**src/rtl/vending_pkg.sv**
```systemverilog
// Shared types and constants for the multi-product vending controller.
package vending_pkg;

    typedef enum logic [1:0] {
        IDLE     = 2'd0,
        DISPENSE = 2'd1,
        DELIVER  = 2'd2,
        CHANGE   = 2'd3
    } vm_state_t;

    localparam int unsigned MAX_PRODUCTS  = 8;
    localparam int unsigned MAX_PRICE_W   = 16;
    localparam int unsigned PRICE_TABLE_W = MAX_PRODUCTS * MAX_PRICE_W;

    // Default table for four products: entry 0 in the low byte.
    localparam logic [31:0] DEFAULT_PRICES = {8'd9, 8'd7, 8'd5, 8'd3};

    // Extract entry idx of a packed price table whose entries are price_w bits wide.
    function automatic logic [MAX_PRICE_W-1:0] price_of(
        input logic [PRICE_TABLE_W-1:0] table_bits,
        input int unsigned              idx,
        input int unsigned              price_w
    );
        logic [PRICE_TABLE_W-1:0] shifted;
        logic [MAX_PRICE_W:0]     mask;
        shifted = table_bits >> (idx * price_w);
        mask    = (17'd1 << price_w) - 17'd1;
        return shifted[MAX_PRICE_W-1:0] & mask[MAX_PRICE_W-1:0];
    endfunction

endpackage

```
**src/rtl/vending_machine_mc_timer.sv**
```systemverilog
// Loadable down-counter with a combinational done flag; times DISPENSE and DELIVER.
module vm_cycle_timer #(
    parameter int unsigned CNT_W = 4
) (
    input  logic             clk,
    input  logic             rst,
    input  logic             load,
    input  logic [CNT_W-1:0] load_val,
    input  logic             en,
    output logic             done_c
);

    logic [CNT_W-1:0] count_q;

    // Load has priority; otherwise count down to zero and hold.
    always_ff @(posedge clk or negedge rst) begin
        if (!rst) begin
            count_q <= '0;
        end else if (load) begin
            count_q <= load_val;
        end else if (en && (count_q != '0)) begin
            count_q <= count_q - CNT_W'(1);
        end
    end

    assign done_c = (count_q == '0);

endmodule

```
**src/rtl/vending_machine_mc.sv**
```systemverilog
// Multi-product vending controller: saturating credit, per-product price and
// stock, timed dispense/deliver, chunked change payout.
// Optional feature: define VM_REFUND_EN to add refund_in (credit payout from IDLE).
module vending_machine_mc
    import vending_pkg::*;
#(
    parameter int unsigned NUM_PRODUCTS   = 4,
    parameter int unsigned CREDIT_W       = 16,
    parameter int unsigned COIN_W         = 4,
    parameter int unsigned PRICE_W        = 8,
    parameter logic [NUM_PRODUCTS*PRICE_W-1:0] PRICES =
        (NUM_PRODUCTS*PRICE_W)'(DEFAULT_PRICES),
    parameter int unsigned MAX_CREDIT     = 200,
    parameter int unsigned DISP_CYCLES    = 10,
    parameter int unsigned DELIVER_CYCLES = 10,
    parameter int unsigned CHANGE_MAX     = 7
) (
    input  logic                                    clk,
    input  logic                                    rst,
    input  logic                                    coin_valid,
    input  logic [COIN_W-1:0]                       coin_in,
    input  logic [NUM_PRODUCTS-1:0]                 button_in,
    input  logic [NUM_PRODUCTS-1:0]                 stock_empty,
`ifdef VM_REFUND_EN
    input  logic                                    refund_in,
`endif
    output logic [CREDIT_W-1:0]                     credit_out,
    output logic                                    disp_out,
    output logic [$clog2(NUM_PRODUCTS+1)-1:0]       beverage_out,
    output logic [$clog2(CHANGE_MAX+1)-1:0]         change_out,
    output logic                                    change_valid,
    output logic                                    coin_reject,
    output logic                                    deny_out,
    output logic                                    busy
);

    localparam int unsigned IDX_W   = $clog2(NUM_PRODUCTS);
    localparam int unsigned BEV_W   = $clog2(NUM_PRODUCTS + 1);
    localparam int unsigned CHG_W   = $clog2(CHANGE_MAX + 1);
    localparam int unsigned TMR_MAX = (DISP_CYCLES > DELIVER_CYCLES) ? DISP_CYCLES : DELIVER_CYCLES;
    localparam int unsigned TMR_W   = $clog2(TMR_MAX + 1);

    localparam logic [CREDIT_W:0]   MAX_SUM      = (CREDIT_W+1)'(MAX_CREDIT);
    localparam logic [CREDIT_W-1:0] CHANGE_MAX_C = CREDIT_W'(CHANGE_MAX);

    vm_state_t           state_q, state_nxt;
    logic [CREDIT_W-1:0] credit_q, credit_nxt;
    logic [IDX_W-1:0]    sel_q, sel_nxt;

    logic                disp_nxt;
    logic [BEV_W-1:0]    bev_nxt;
    logic [CHG_W-1:0]    change_nxt;
    logic                change_valid_nxt;
    logic                coin_rej_nxt;
    logic                deny_nxt;

    logic                tmr_load;
    logic [TMR_W-1:0]    tmr_load_val;
    logic                tmr_en;
    logic                tmr_done_c;

    logic [CREDIT_W:0]   coin_sum;
    logic [IDX_W-1:0]    btn_idx;
    logic                sel_ok;
    logic                refund_req;
    logic [CREDIT_W-1:0] chunk_cur;
    logic [CREDIT_W-1:0] chunk_nxt;
    logic [CREDIT_W-1:0] price_tab [NUM_PRODUCTS];

    // Unpack the price table into zero-extended per-product prices.
    for (genvar g = 0; g < NUM_PRODUCTS; g++) begin : g_price
        assign price_tab[g] = CREDIT_W'(price_of(PRICE_TABLE_W'(PRICES), g, PRICE_W));
    end

`ifdef VM_REFUND_EN
    assign refund_req = refund_in;
`else
    assign refund_req = 1'b0;
`endif

    // Shared cycle timer: loaded on entry to DISPENSE and DELIVER.
    vm_cycle_timer #(
        .CNT_W (TMR_W)
    ) u_timer (
        .clk      (clk),
        .rst      (rst),
        .load     (tmr_load),
        .load_val (tmr_load_val),
        .en       (tmr_en),
        .done_c   (tmr_done_c)
    );

    assign tmr_en = (state_q == DISPENSE) || (state_q == DELIVER);

    // Button decode: index of the highest pressed button, validity of the selection.
    always_comb begin
        btn_idx = '0;
        for (int i = 0; i < NUM_PRODUCTS; i++) begin
            if (button_in[i]) begin
                btn_idx = IDX_W'(i);
            end
        end
        sel_ok = $onehot(button_in)
              && !stock_empty[btn_idx]
              && (credit_q >= price_tab[btn_idx]);
    end

    assign coin_sum  = {1'b0, credit_q} + (CREDIT_W+1)'(coin_in);
    assign chunk_cur = (credit_q > CHANGE_MAX_C) ? CHANGE_MAX_C : credit_q;

    // Next state, next credit/selection and next registered output values.
    always_comb begin
        state_nxt        = state_q;
        credit_nxt       = credit_q;
        sel_nxt          = sel_q;
        tmr_load         = 1'b0;
        tmr_load_val     = '0;
        coin_rej_nxt     = 1'b0;
        deny_nxt         = 1'b0;

        case (state_q)
            IDLE: begin
                if (coin_valid) begin
                    if (coin_sum <= MAX_SUM) begin
                        credit_nxt = coin_sum[CREDIT_W-1:0];
                    end else begin
                        coin_rej_nxt = 1'b1;
                    end
                end
                if (refund_req && (credit_q != '0)) begin
                    state_nxt = CHANGE;
                end else if (button_in != '0) begin
                    if (sel_ok) begin
                        state_nxt    = DISPENSE;
                        sel_nxt      = btn_idx;
                        tmr_load     = 1'b1;
                        tmr_load_val = TMR_W'(DISP_CYCLES - 1);
                    end else begin
                        deny_nxt = 1'b1;
                    end
                end
            end
            DISPENSE: begin
                if (tmr_done_c) begin
                    credit_nxt   = (credit_q >= price_tab[sel_q]) ? (credit_q - price_tab[sel_q]) : '0;
                    state_nxt    = DELIVER;
                    tmr_load     = 1'b1;
                    tmr_load_val = TMR_W'(DELIVER_CYCLES - 1);
                end
            end
            DELIVER: begin
                if (tmr_done_c) begin
                    state_nxt = (credit_q != '0) ? CHANGE : IDLE;
                end
            end
            CHANGE: begin
                credit_nxt = credit_q - chunk_cur;
                if (credit_nxt == '0) begin
                    state_nxt = IDLE;
                end
            end
            default: begin
                state_nxt = IDLE;
            end
        endcase

        if (coin_valid && (state_q != IDLE)) begin
            coin_rej_nxt = 1'b1;
        end

        chunk_nxt        = (credit_nxt > CHANGE_MAX_C) ? CHANGE_MAX_C : credit_nxt;
        disp_nxt         = (state_nxt == DISPENSE);
        bev_nxt          = (state_nxt == DELIVER) ? (BEV_W'(sel_nxt) + BEV_W'(1)) : '0;
        change_valid_nxt = (state_nxt == CHANGE);
        change_nxt       = (state_nxt == CHANGE) ? CHG_W'(chunk_nxt) : '0;
    end

    // State, datapath and output registers.
    always_ff @(posedge clk or negedge rst) begin
        if (!rst) begin
            state_q      <= IDLE;
            credit_q     <= '0;
            sel_q        <= '0;
            disp_out     <= 1'b0;
            beverage_out <= '0;
            change_out   <= '0;
            change_valid <= 1'b0;
            coin_reject  <= 1'b0;
            deny_out     <= 1'b0;
            busy         <= 1'b0;
        end else begin
            state_q      <= state_nxt;
            credit_q     <= credit_nxt;
            sel_q        <= sel_nxt;
            disp_out     <= disp_nxt;
            beverage_out <= bev_nxt;
            change_out   <= change_nxt;
            change_valid <= change_valid_nxt;
            coin_reject  <= coin_rej_nxt;
            deny_out     <= deny_nxt;
            busy         <= (state_nxt != IDLE);
        end
    end

    assign credit_out = credit_q;

endmodule

```
**config.mk**
```make
export PLATFORM = asap7
export DESIGN_NAME = vending_machine_mc
export DESIGN_NICKNAME = d
export VERILOG_FILES = /design/src/rtl/vending_pkg.sv /design/src/rtl/vending_machine_mc_timer.sv /design/src/rtl/vending_machine_mc.sv
export SDC_FILE = /design/constraint.sdc
export NUM_CORES = 1
export LEC_CHECK = 0
export BUFFER_PORTS_ARGS = -buffer_cell BUFx2_ASAP7_75t_R
export CAP_MARGIN = 20
export CORE_MARGIN = 1
export CORE_UTILIZATION = 39
export CORNER = TC
export DETAILED_ROUTE_END_ITERATION = 12
export PLACE_DENSITY = 0.67
export SLEW_MARGIN = 20
export SYNTH_ARGS = -nofsm -noshare
export SYNTH_HDL_FRONTEND = slang
export SYNTH_HIERARCHICAL = 1
export SYNTH_MINIMUM_KEEP_SIZE = 0
export SYNTH_SLANG_ARGS = --single-unit
```
**constraint.sdc**
```tcl
# times in ps, capacitances in fF
create_clock -name clk -period 584 [get_ports clk]
set_clock_uncertainty 20 [all_clocks]
set_input_delay 0 -clock clk [delete_from_list [all_inputs] [get_ports clk]]
set_output_delay 0 -clock clk [all_outputs]
set_load 0.5 [all_outputs]
```
==> impl_metrics.json, run 1 <==
{
  "numCtsBuffers": 5,
  "critical_path_required_ps": 603,
  "clkTransAtPathRegs_ps": 24,
  "synth_comb_area_leader": "simple AND/OR/NAND/NOR gates",
  "yosys.area_share.adder_pct": 1.72,
  "dieArea_um2": 167,
  "first_pass_iters": 4,
  "syn_area_per_cell_um2": 0.126,
  "crit_buf_inv": 1,
  "synth_xor_area_share_pct": 6.20,
  "syn_inst": 369,
  "cp_top_family": "simple AND/OR/NAND/NOR gates",
  "cts-hold-fix-buffers": 21,
  "hold_start": "button_in[0]",
  "netlist_area_um2": 46.6,
  "slew_headroom_pct": 50.3,
  "setup_slack_ps": 44.6,
  "intPower_uw": 344,
  "vias": 3680,
  "cts_buffer_depth": 2,
  "synth_compound_area_share_pct": 24.7,
  "pwr_density_cell_nw_per_um2": 11700,
  "wl_per_cell_um": 1.79,
  "ys_seq_elements": 35,
  "vdd_drop_max_mv": 3.86,
  "hp-class": "primary input to flip-flop",
  "tightest_slew_ps": 159,
  "crit_end": "change_out[0]",
  "grt_pass1_vias": 3306,
  "htree_levels": 2,
  "grt_pass1_wl_mm": 1.57,
  "utilization_pct": 46.4,
  "synth_simple_gate_area_share_pct": 28.8,
  "grt_usage_pct": 7.19,
  "wl_um": 968,
  "worst-path-max-fanout": 7,
  "p_seq_share_pct": 23.9,
  "async_reset_ff_share_pct": 100,
  "postRouteAntennaNets": 0,
  "combPwrFrac_pct": 68.1,
  "cts-resized-gates": 0,
  "cp-startpoint": "credit_out[1]",
  "timing.rr.end": "change_out[0]",
  "switching_share_pct": 46.0,
  "start_util_pct": 39.7,
  "synth-seq-area-share_pct": 28.5,
  "diodes": 0,
  "endpoint_kind": "flip-flop",
  "insertion_delay_ps": 57,
  "setup_viol": 0,
  "worstSetupStartpointType": "flip-flop",
  "cts.sinks": 35,
  "fin_crit_sh_pct": 92.4,
  "arrival_ps": 559,
  "p_leak_nw": 37.9,
  "rsz0062_at_grt": "false",
  "drv_slew": 0,
  "crit_slowest_cell": "DFFASRHQNx1",
  "cp_slowest_stage_delay_ps": 79,
  "p_sw_uw": 292,
  "netlist-cell-type-count": 46,
  "layout.nets": 476,
  "cts_root_buf": "BUFx4",
  "clock.fmax_mhz": 1850,
  "row_count": 40,
  "die_w_um": 12.9,
  "grt-ovfl-total": 0,
  "grt_max_degree": 36,
  "ios": 42,
  "cp_num_cells": 12,
  "critPathKind": "flip-flop to flip-flop",
  "reg2reg_from": "credit_out[1]",
  "design.core.area_um2": 117,
  "worstRegToRegCells": 12,
  "ys_warn_count": 33,
  "portBuffers": 41,
  "die_h_um": 12.9,
  "cap_violations": 0,
  "power.share.clock_pct": 8.0,
  "gp_congestion": 0.563,
  "cts_setup_buffers": 0,
  "drive_above_1_share_pct": 37.6,
  "cts_tree": "built",
  "tns_ps": 0,
  "drc_errors": 0,
  "hpwl_um": 740,
  "viasPerCell": 6.81,
  "path_common_cell": "NAND2x1",
  "hold_violations": 0,
  "fin_crit_ps": 539,
  "drt_iter0_markers": 81,
  "area_delta_synth_final_pct": 16.8,
  "ff2ff_setup_slack_ps": 45,
  "cp_cell_sequence": "INVx2 > FAx1 > NAND2x1 > AO221x1 > AND4x1 > XNOR2x2 > NAND2x1 > OAI21x1 > OR5x1 > AO32x1 > NAND3x1 > OA31x2",
  "status": "finished clean",
  "synthFlopType": "DFFASRHQNx1",
  "dp_slack_ps": 52.6
}
-- logic make-up after synthesis --
logic type | Yosys count
AND/OR/NAND/NOR | 138
AO/OA/AOI/OAI | 93
buffers and inverters | 77
flip-flops | 35
XOR/XNOR | 18
adder cells (fa/ha/maj) | 5
other | 3
-- final cells by class --
cell class	instances	area [um2]
clock buffer	7	0.787
timing repair buffer	68	5.04
clock inverter	1	0.0875
multi-input combinational	254	28.6
inverter	58	2.61
sequential	35	13.3
tap	80	2.33
fill	636	62.9
tie	37	1.62
-- cell usage after synthesis (7+ instances only) --
cell type,n,area [um2]
OA21x2,17,1.74
OR3x1,15,1.31
OR2x2,7,0.612
AO221x1,7,1.02
XNOR2x2,16,2.57
BUFx2,7,0.510
AND4x1,9,0.919
DFFASRHQNx1,35,13.3
AND2x2,20,1.75
OA211x2,9,1.05
AOI21x1,10,1.17
OAI21x1,7,0.816
NAND2x1,24,2.10
INVx1,53,2.32
AO21x1,22,1.92
AND3x1,34,2.97
NOR2x1,9,0.787
-- layout by cell type, fill, tap and decap left out, drive strengths merged, types with 9 or more instances in the layout --
cell	Yosys	routed
AND2	20	20
AND3	35	35
AND4	11	11
AO21	22	22
AOI21	10	10
BUF	19	75
DFFASRHQN	35	35
INV	58	59
NAND2	24	24
NOR2	10	10
OA21	17	17
OA211	9	9
OR3	15	15
TIEHI	2	35
XNOR2	16	16
-- sequential cells by signal, summed over array words and instances (netlist names) --
signal	count
credit_out	16
deny_out	1
coin_reject	1
u_timer/count_q	4
disp_out	1
change_valid	1
state_q	2
change_out	3
beverage_out	3
busy	1
sel_q	2
-- tightest hold or removal path, cell delays in order --
cell     delay, ps
BUFx2           16
OR4x1           16
AND2x2          20
AND4x1          32
AOI21x1         13
-- power groups by stage --
stage	clock network (mW)	registers [mW]	logic [mW]
floorplan	0	0.136	0.400
global placement	0	0.154	0.425
detailed placement	0	0.154	0.428
CTS	0.0514	0.152	0.433
global route	0.0539	0.155	0.454
finish	0.0509	0.152	0.434
-- per-stage QoR --
step | instance area [um2] | power (mW) | instances | hold WS, ps
after floorplan | 48.0 | 0.535 | 403 | -41.2
after global routing | 54.4 | 0.664 | 540 | 6.15
after CTS | 54.4 | 0.637 | 540 | 2.49
after global placement | 51.9 | 0.579 | 511 | 4.23
after detailed placement | 51.9 | 0.583 | 511 | 5.27
final | 54.4 | 0.636 | 540 | 3.74
-- metal layers --
metal	track usage, %	vias up	wire length (um)
M5	1.54	2	15
M7	0	-	0
M6	0	0	0
M2	16.7	2013	379
M3	14.6	219	483
M4	2.16	27	89
M1	-	1419	-
-- how the worst min path moves through the flow --
stage / slack (ps) / cells past startpoint / endpoint
floorplan: -41 / 0 / beverage_out[0]
global placement: 4 / 3 / coin_reject
detailed placement: 5 / 3 / coin_reject
CTS: 2 / 5 / sel_q[1]
global route: 6 / 5 / beverage_out[2]
finish: 4 / 5 / sel_q[1]
No activity file was read; power rests on OpenSTA's default activity.
==> inputs of run 2 (changes only) <==
--- a/config.mk
+++ b/config.mk
@@ -7,11 +7,13 @@
 export LEC_CHECK = 0
 export BUFFER_PORTS_ARGS = -buffer_cell BUFx2_ASAP7_75t_R
 export CAP_MARGIN = 20
+export CELL_PAD_IN_SITES_DETAIL_PLACEMENT = 1
+export CELL_PAD_IN_SITES_GLOBAL_PLACEMENT = 1
 export CORE_MARGIN = 1
 export CORE_UTILIZATION = 39
 export CORNER = TC
 export DETAILED_ROUTE_END_ITERATION = 12
-export PLACE_DENSITY = 0.67
+export PLACE_DENSITY = 0.79
 export SLEW_MARGIN = 20
 export SYNTH_ARGS = -nofsm -noshare
 export SYNTH_HDL_FRONTEND = slang
==> impl_metrics.json, run 2 (synthesis results as in run 1) <==
{
  "wl_m4_um": 71,
  "clkTransAtPathRegs_ps": 28,
  "die_w_um": 12.9,
  "worstSetupStartpointType": "flip-flop",
  "grt_max_degree": 36,
  "largest_reg_flops": 16,
  "fin_crit_sh_pct": 92.7,
  "top_layer": "M5",
  "portBuffers": 41,
  "crit_slowest_cell": "DFFASRHQNx1",
  "drv_slew": 0,
  "dieArea_um2": 167,
  "clock.fmax_mhz": 1850,
  "p_leak_nw": 38.3,
  "vias": 3713,
  "grt_usage_pct": 8.14,
  "arrival_ps": 565,
  "viasPerCell": 6.81,
  "final_common_cell": "BUFx2",
  "numCtsBuffers": 5,
  "status": "finished clean",
  "worst-path-max-fanout": 7,
  "grt_pass1_vias": 3581,
  "tightest_slew_ps": 160,
  "hpwl_um": 800,
  "cts_setup_buffers": 0,
  "setup_viol": 0,
  "vdd_drop_max_mv": 4.32,
  "row_count": 40,
  "setup_slack_ps": 42.6,
  "worst_hold_path.num_cells": 5,
  "gp_congestion": 0.558,
  "drt_iter0_markers": 100,
  "insertion_delay_ps": 60,
  "fillers": 836,
  "critical_path_required_ps": 607,
  "slew_headroom_pct": 49.9,
  "cts_tree": "built",
  "grt-ovfl-total": 0,
  "drive_above_1_share_pct": 38.3,
  "diodes": 0,
  "first_pass_iters": 4,
  "dp.cells": 514,
  "wl_m3_um": 558,
  "hp-class": "primary input to flip-flop",
  "cts_buffer_depth": 2,
  "cp_cell_sequence": "INVx2 > AND2x2 > FAx1 > NAND2x1 > AO221x1 > AND4x1 > XNOR2x2 > NAND2x1 > OAI21x1 > OR5x1 > AO32x1 > NAND3x1 > OA31x2",
  "cp_slowest_stage_delay_ps": 68,
  "wl_per_cell_um": 1.99,
  "instances_no_fill": 545,
  "htree_levels": 2,
  "endpoint_kind": "flip-flop",
  "cts.sinks": 35,
  "cap_violations": 0,
  "path_common_cell": "NAND2x1",
  "p_total_uw": 642,
  "pwr_density_cell_nw_per_um2": 11700,
  "start_util_pct": 39.7,
  "drc_errors": 0,
  "rsz0062_at_grt": "false",
  "final_cell_mix": "BUFx2, INVx1, DFFASRHQNx1, TIEHIx1, AND3x1",
  "tns_ps": 0,
  "grt_pass1_wl_mm": 1.74,
  "layout.nets": 481,
  "dp_slack_ps": 48.5,
  "critPathKind": "flip-flop to flip-flop",
  "hold_violations": 0,
  "wl_mm": 1.09,
  "postRouteAntennaNets": 0,
  "design.core.area_um2": 117,
  "die_h_um": 12.9,
  "ios": 42,
  "m2Wirelength_um": 431,
  "area_delta_synth_final_pct": 17.5,
  "fin_crit_ps": 541,
  "cts_root_buf": "BUFx4",
  "holdWs_ps": 1.67,
  "worstRegToRegCells": 13
}
==> run 2: cell types whose count changed in the layout (fill, tap and decap cells not counted), sizes merged <==
cell,before,now
INV,59,61
BUF,75,78
==> run 2: metal layers <==
metal / up-vias / GRT usage, %
M3: 172 / 17.3
M6: 0 / 0
M7: - / 0
M4: 23 / 2.24
M2: 2089 / 17.8
M1: 1429 / -
M5: 0 / 2.14
==> run 2: timing repair <==
action / CTS / global route
hold buffers: 23 / 0
setup endpoints to repair: 0 / 0
resized for setup: 0 / 0
endpoints found under the hold margin: 45 / 0
==> run 2: path summary, 6_finish.rpt <==
kind	startpoint	endpoint	slack [ps]
max in group asynchronous	rst	coin_reject	499
worst min-delay path	button_in[0]	state_q[0]	2
min in group asynchronous	rst	busy	10
worst max register to register	credit_out[0]	change_out[2]	43
worst min register to register	u_timer/count_q[3]	u_timer/count_q[3]	64
worst max-delay path	credit_out[0]	change_out[2]	43
==> run 2: layout make-up <==
cell class              instances  area [um2]  share of cell area, %
multi-input cells             254        28.6                   52.3
flip-flops and latches         35        13.3                   24.3
repair buffers                 73        5.45                   9.97
inverters                      58        2.61                   4.77
well taps                      80        2.33                   4.27
tie cells                      37        1.62                   2.96
clock buffers                   5       0.510                  0.933
clock inverters                 3       0.292                  0.533
==> run 2: critical path: cells and delay by family (launching register included) <==
kind	cells	cell delay (ps)
compound gates	4	135
xor+xnor	1	42
fa+ha+maj	1	33
buf+inv	1	22
flops	1	68
simple gates	6	204
==> run 2: metrics by stage <==
step                      utilization [%]  instance area, um2
after floorplan                         -                48.0
after global placement               44.5                52.2
after detailed placement             44.5                52.2
after CTS                            46.7                54.7
after global routing                 46.7                54.7
final                                46.7                54.7
==> run 2: where the power goes <==
part           internal (mW)  leakage, nW  switching, mW
Sequential             0.109         5.83         0.0348
Combinational          0.213         31.5          0.236
Clock                 0.0184        0.955         0.0313
==> inputs of run 3 (changes only) <==
--- a/config.mk
+++ b/config.mk
@@ -10,10 +10,10 @@
 export CELL_PAD_IN_SITES_DETAIL_PLACEMENT = 1
 export CELL_PAD_IN_SITES_GLOBAL_PLACEMENT = 1
 export CORE_MARGIN = 1
-export CORE_UTILIZATION = 39
+export CORE_UTILIZATION = 47
 export CORNER = TC
 export DETAILED_ROUTE_END_ITERATION = 12
-export PLACE_DENSITY = 0.79
+export PLACE_DENSITY = 0.9
 export SLEW_MARGIN = 20
 export SYNTH_ARGS = -nofsm -noshare
 export SYNTH_HDL_FRONTEND = slang
==> impl_metrics.json, run 3 (synthesis results as in run 1) <==
{
  "status": "finished clean",
  "worstSetupStartpointType": "flip-flop",
  "wl_mm": 1.08,
  "vdd_drop_max_mv": 2.80,
  "first_pass_iters": 4,
  "die_h_um": 12.0,
  "ff2ff_setup_slack_ps": 36,
  "grt_usage_pct": 9.60,
  "htree_levels": 2,
  "wl_per_cell_um": 2.01,
  "layout.nets": 479,
  "clkTransAtPathRegs_ps": 37,
  "fin_crit_ps": 548,
  "rsz0062_at_grt": "false",
  "cap_violations": 0,
  "drive_above_1_share_pct": 38.0,
  "drv_slew": 0,
  "grt_pass1_wl_mm": 1.74,
  "start_util_pct": 48.5,
  "worst-path-max-fanout": 7,
  "tns_ps": 0,
  "postRouteAntennaNets": 0,
  "endpoint_kind": "flip-flop",
  "cts.sinks": 35,
  "combPwrFrac_pct": 70.0,
  "gp_congestion": 0.539,
  "grt_pass1_vias": 3606,
  "final_cell_mix": "BUFx2, INVx1, DFFASRHQNx1, TIEHIx1, AND3x1",
  "cts_tree": "built",
  "reg2reg_from": "credit_out[0]",
  "intPower_uw": 339,
  "slew_headroom_pct": 48.5,
  "final_common_cell": "BUFx2",
  "numCtsBuffers": 5,
  "utilization_pct": 56.5,
  "critPathKind": "flip-flop to flip-flop",
  "drt_iter0_markers": 94,
  "dieArea_um2": 143,
  "cp-startpoint": "credit_out[0]",
  "grt-ovfl-total": 0,
  "timing.rr.end": "change_out[0]",
  "viasPerCell": 6.99,
  "fin_crit_sh_pct": 93.8,
  "critical_path_required_ps": 601,
  "cts_root_buf": "BUFx2",
  "diodes": 0,
  "p_total_uw": 638,
  "ios": 42,
  "hpwl_um": 820,
  "die_w_um": 12.0,
  "design.core.area_um2": 96.1,
  "hold_violations": 0,
  "tightest_slew_ps": 165,
  "power.share.clock_pct": 7.0,
  "insertion_delay_ps": 54,
  "p_seq_share_pct": 23.0,
  "switching_share_pct": 46.9,
  "arrival_ps": 565,
  "area_delta_synth_final_pct": 16.5,
  "crit_end": "change_out[0]",
  "hp-class": "primary input to flip-flop",
  "largest_reg_flops": 16,
  "worstRegToRegCells": 13,
  "p_leak_nw": 37.9,
  "p_sw_uw": 300,
  "setup_viol": 0,
  "vias": 3737,
  "clock.fmax_mhz": 1830,
  "drc_errors": 0,
  "grt_max_degree": 36,
  "pwr_density_cell_nw_per_um2": 11800,
  "row_count": 36,
  "cts_buffer_depth": 2,
  "portBuffers": 41
}
-- run 3: cell types whose count changed in the layout (fill, tap and decap cells not counted) --
cell,previous run,this run
INVx4,2,1
INVx6,1,0
BUFx2,64,69
BUFx3,9,8
BUFx4,5,0
BUFx10,0,1
-- run 3: final cells by class --
cell class / count / area [um2]
Clock buffer: 7 / 0.642
Clock inverter: 1 / 0.0875
Fill cell: 747 / 41.8
Inverter: 58 / 2.61
Multi-Input combinational cell: 254 / 28.6
Sequential cell: 35 / 13.3
Tap cell: 72 / 2.10
Tie cell: 37 / 1.62
Timing Repair Buffer: 71 / 5.29
-- run 3: timing repair --
item,CTS,global route
hold buffers,22,0
endpoints found under the hold margin,43,0
resized for setup,0,0
setup buffers,0,0
-- run 3: worst min path at each step --
stage	from	end	slack, ps	depth (start not counted)
floorplan	rst	beverage_out[0]	-41	0
CTS	button_in[0]	sel_q[1]	0.9	5
global placement	coin_valid	coin_reject	5	3
finish	button_in[0]	sel_q[1]	2	5
detailed placement	coin_valid	coin_reject	6	3
global route	button_in[0]	sel_q[1]	0.6	5
-- run 3: power groups by stage --
stage	combinational, mW	sequential (mW)	clock [mW]
6_report	0.447	0.147	0.0444
5_1_grt	0.467	0.149	0.0468
4_1_cts	0.447	0.147	0.0449
3_5_place_dp	0.440	0.150	0
3_3_place_gp	0.432	0.148	0
2_1_floorplan	0.400	0.136	0
-- run 3: critical path, cell delays in order (launching register included) --
cell	delay, ps
DFFASRHQNx1	72
INVx2	22
AND2x2	28
FAx1	33
NAND2x1	31
AO221x1	36
AND4x1	48
XNOR2x2	42
NAND2x1	21
OAI21x1	27
OR5x1	50
AO32x1	40
NAND3x1	27
OA31x2	32
-- run 3: layer usage --
layer,track usage [%],wire (um),up-vias
M7,0,0,-
M5,1.97,26,0
M6,0,0,0
M3,21.9,586,190
M4,2.13,87,26
M2,20.2,377,2096
M1,-,-,1425
-- run 3: per-stage QoR --
stage | worst slack (ps) | hold slack [ps] | instance area [um2] | instances
final | 36.1 | 1.73 | 54.2 | 535
after global routing | 22.0 | 0.647 | 54.2 | 535
after CTS | 38.1 | 0.948 | 54.2 | 535
after detailed placement | 47.3 | 5.50 | 51.9 | 505
after global placement | 59.2 | 4.88 | 51.9 | 505
after floorplan | 43.6 | -41.2 | 48.0 | 403
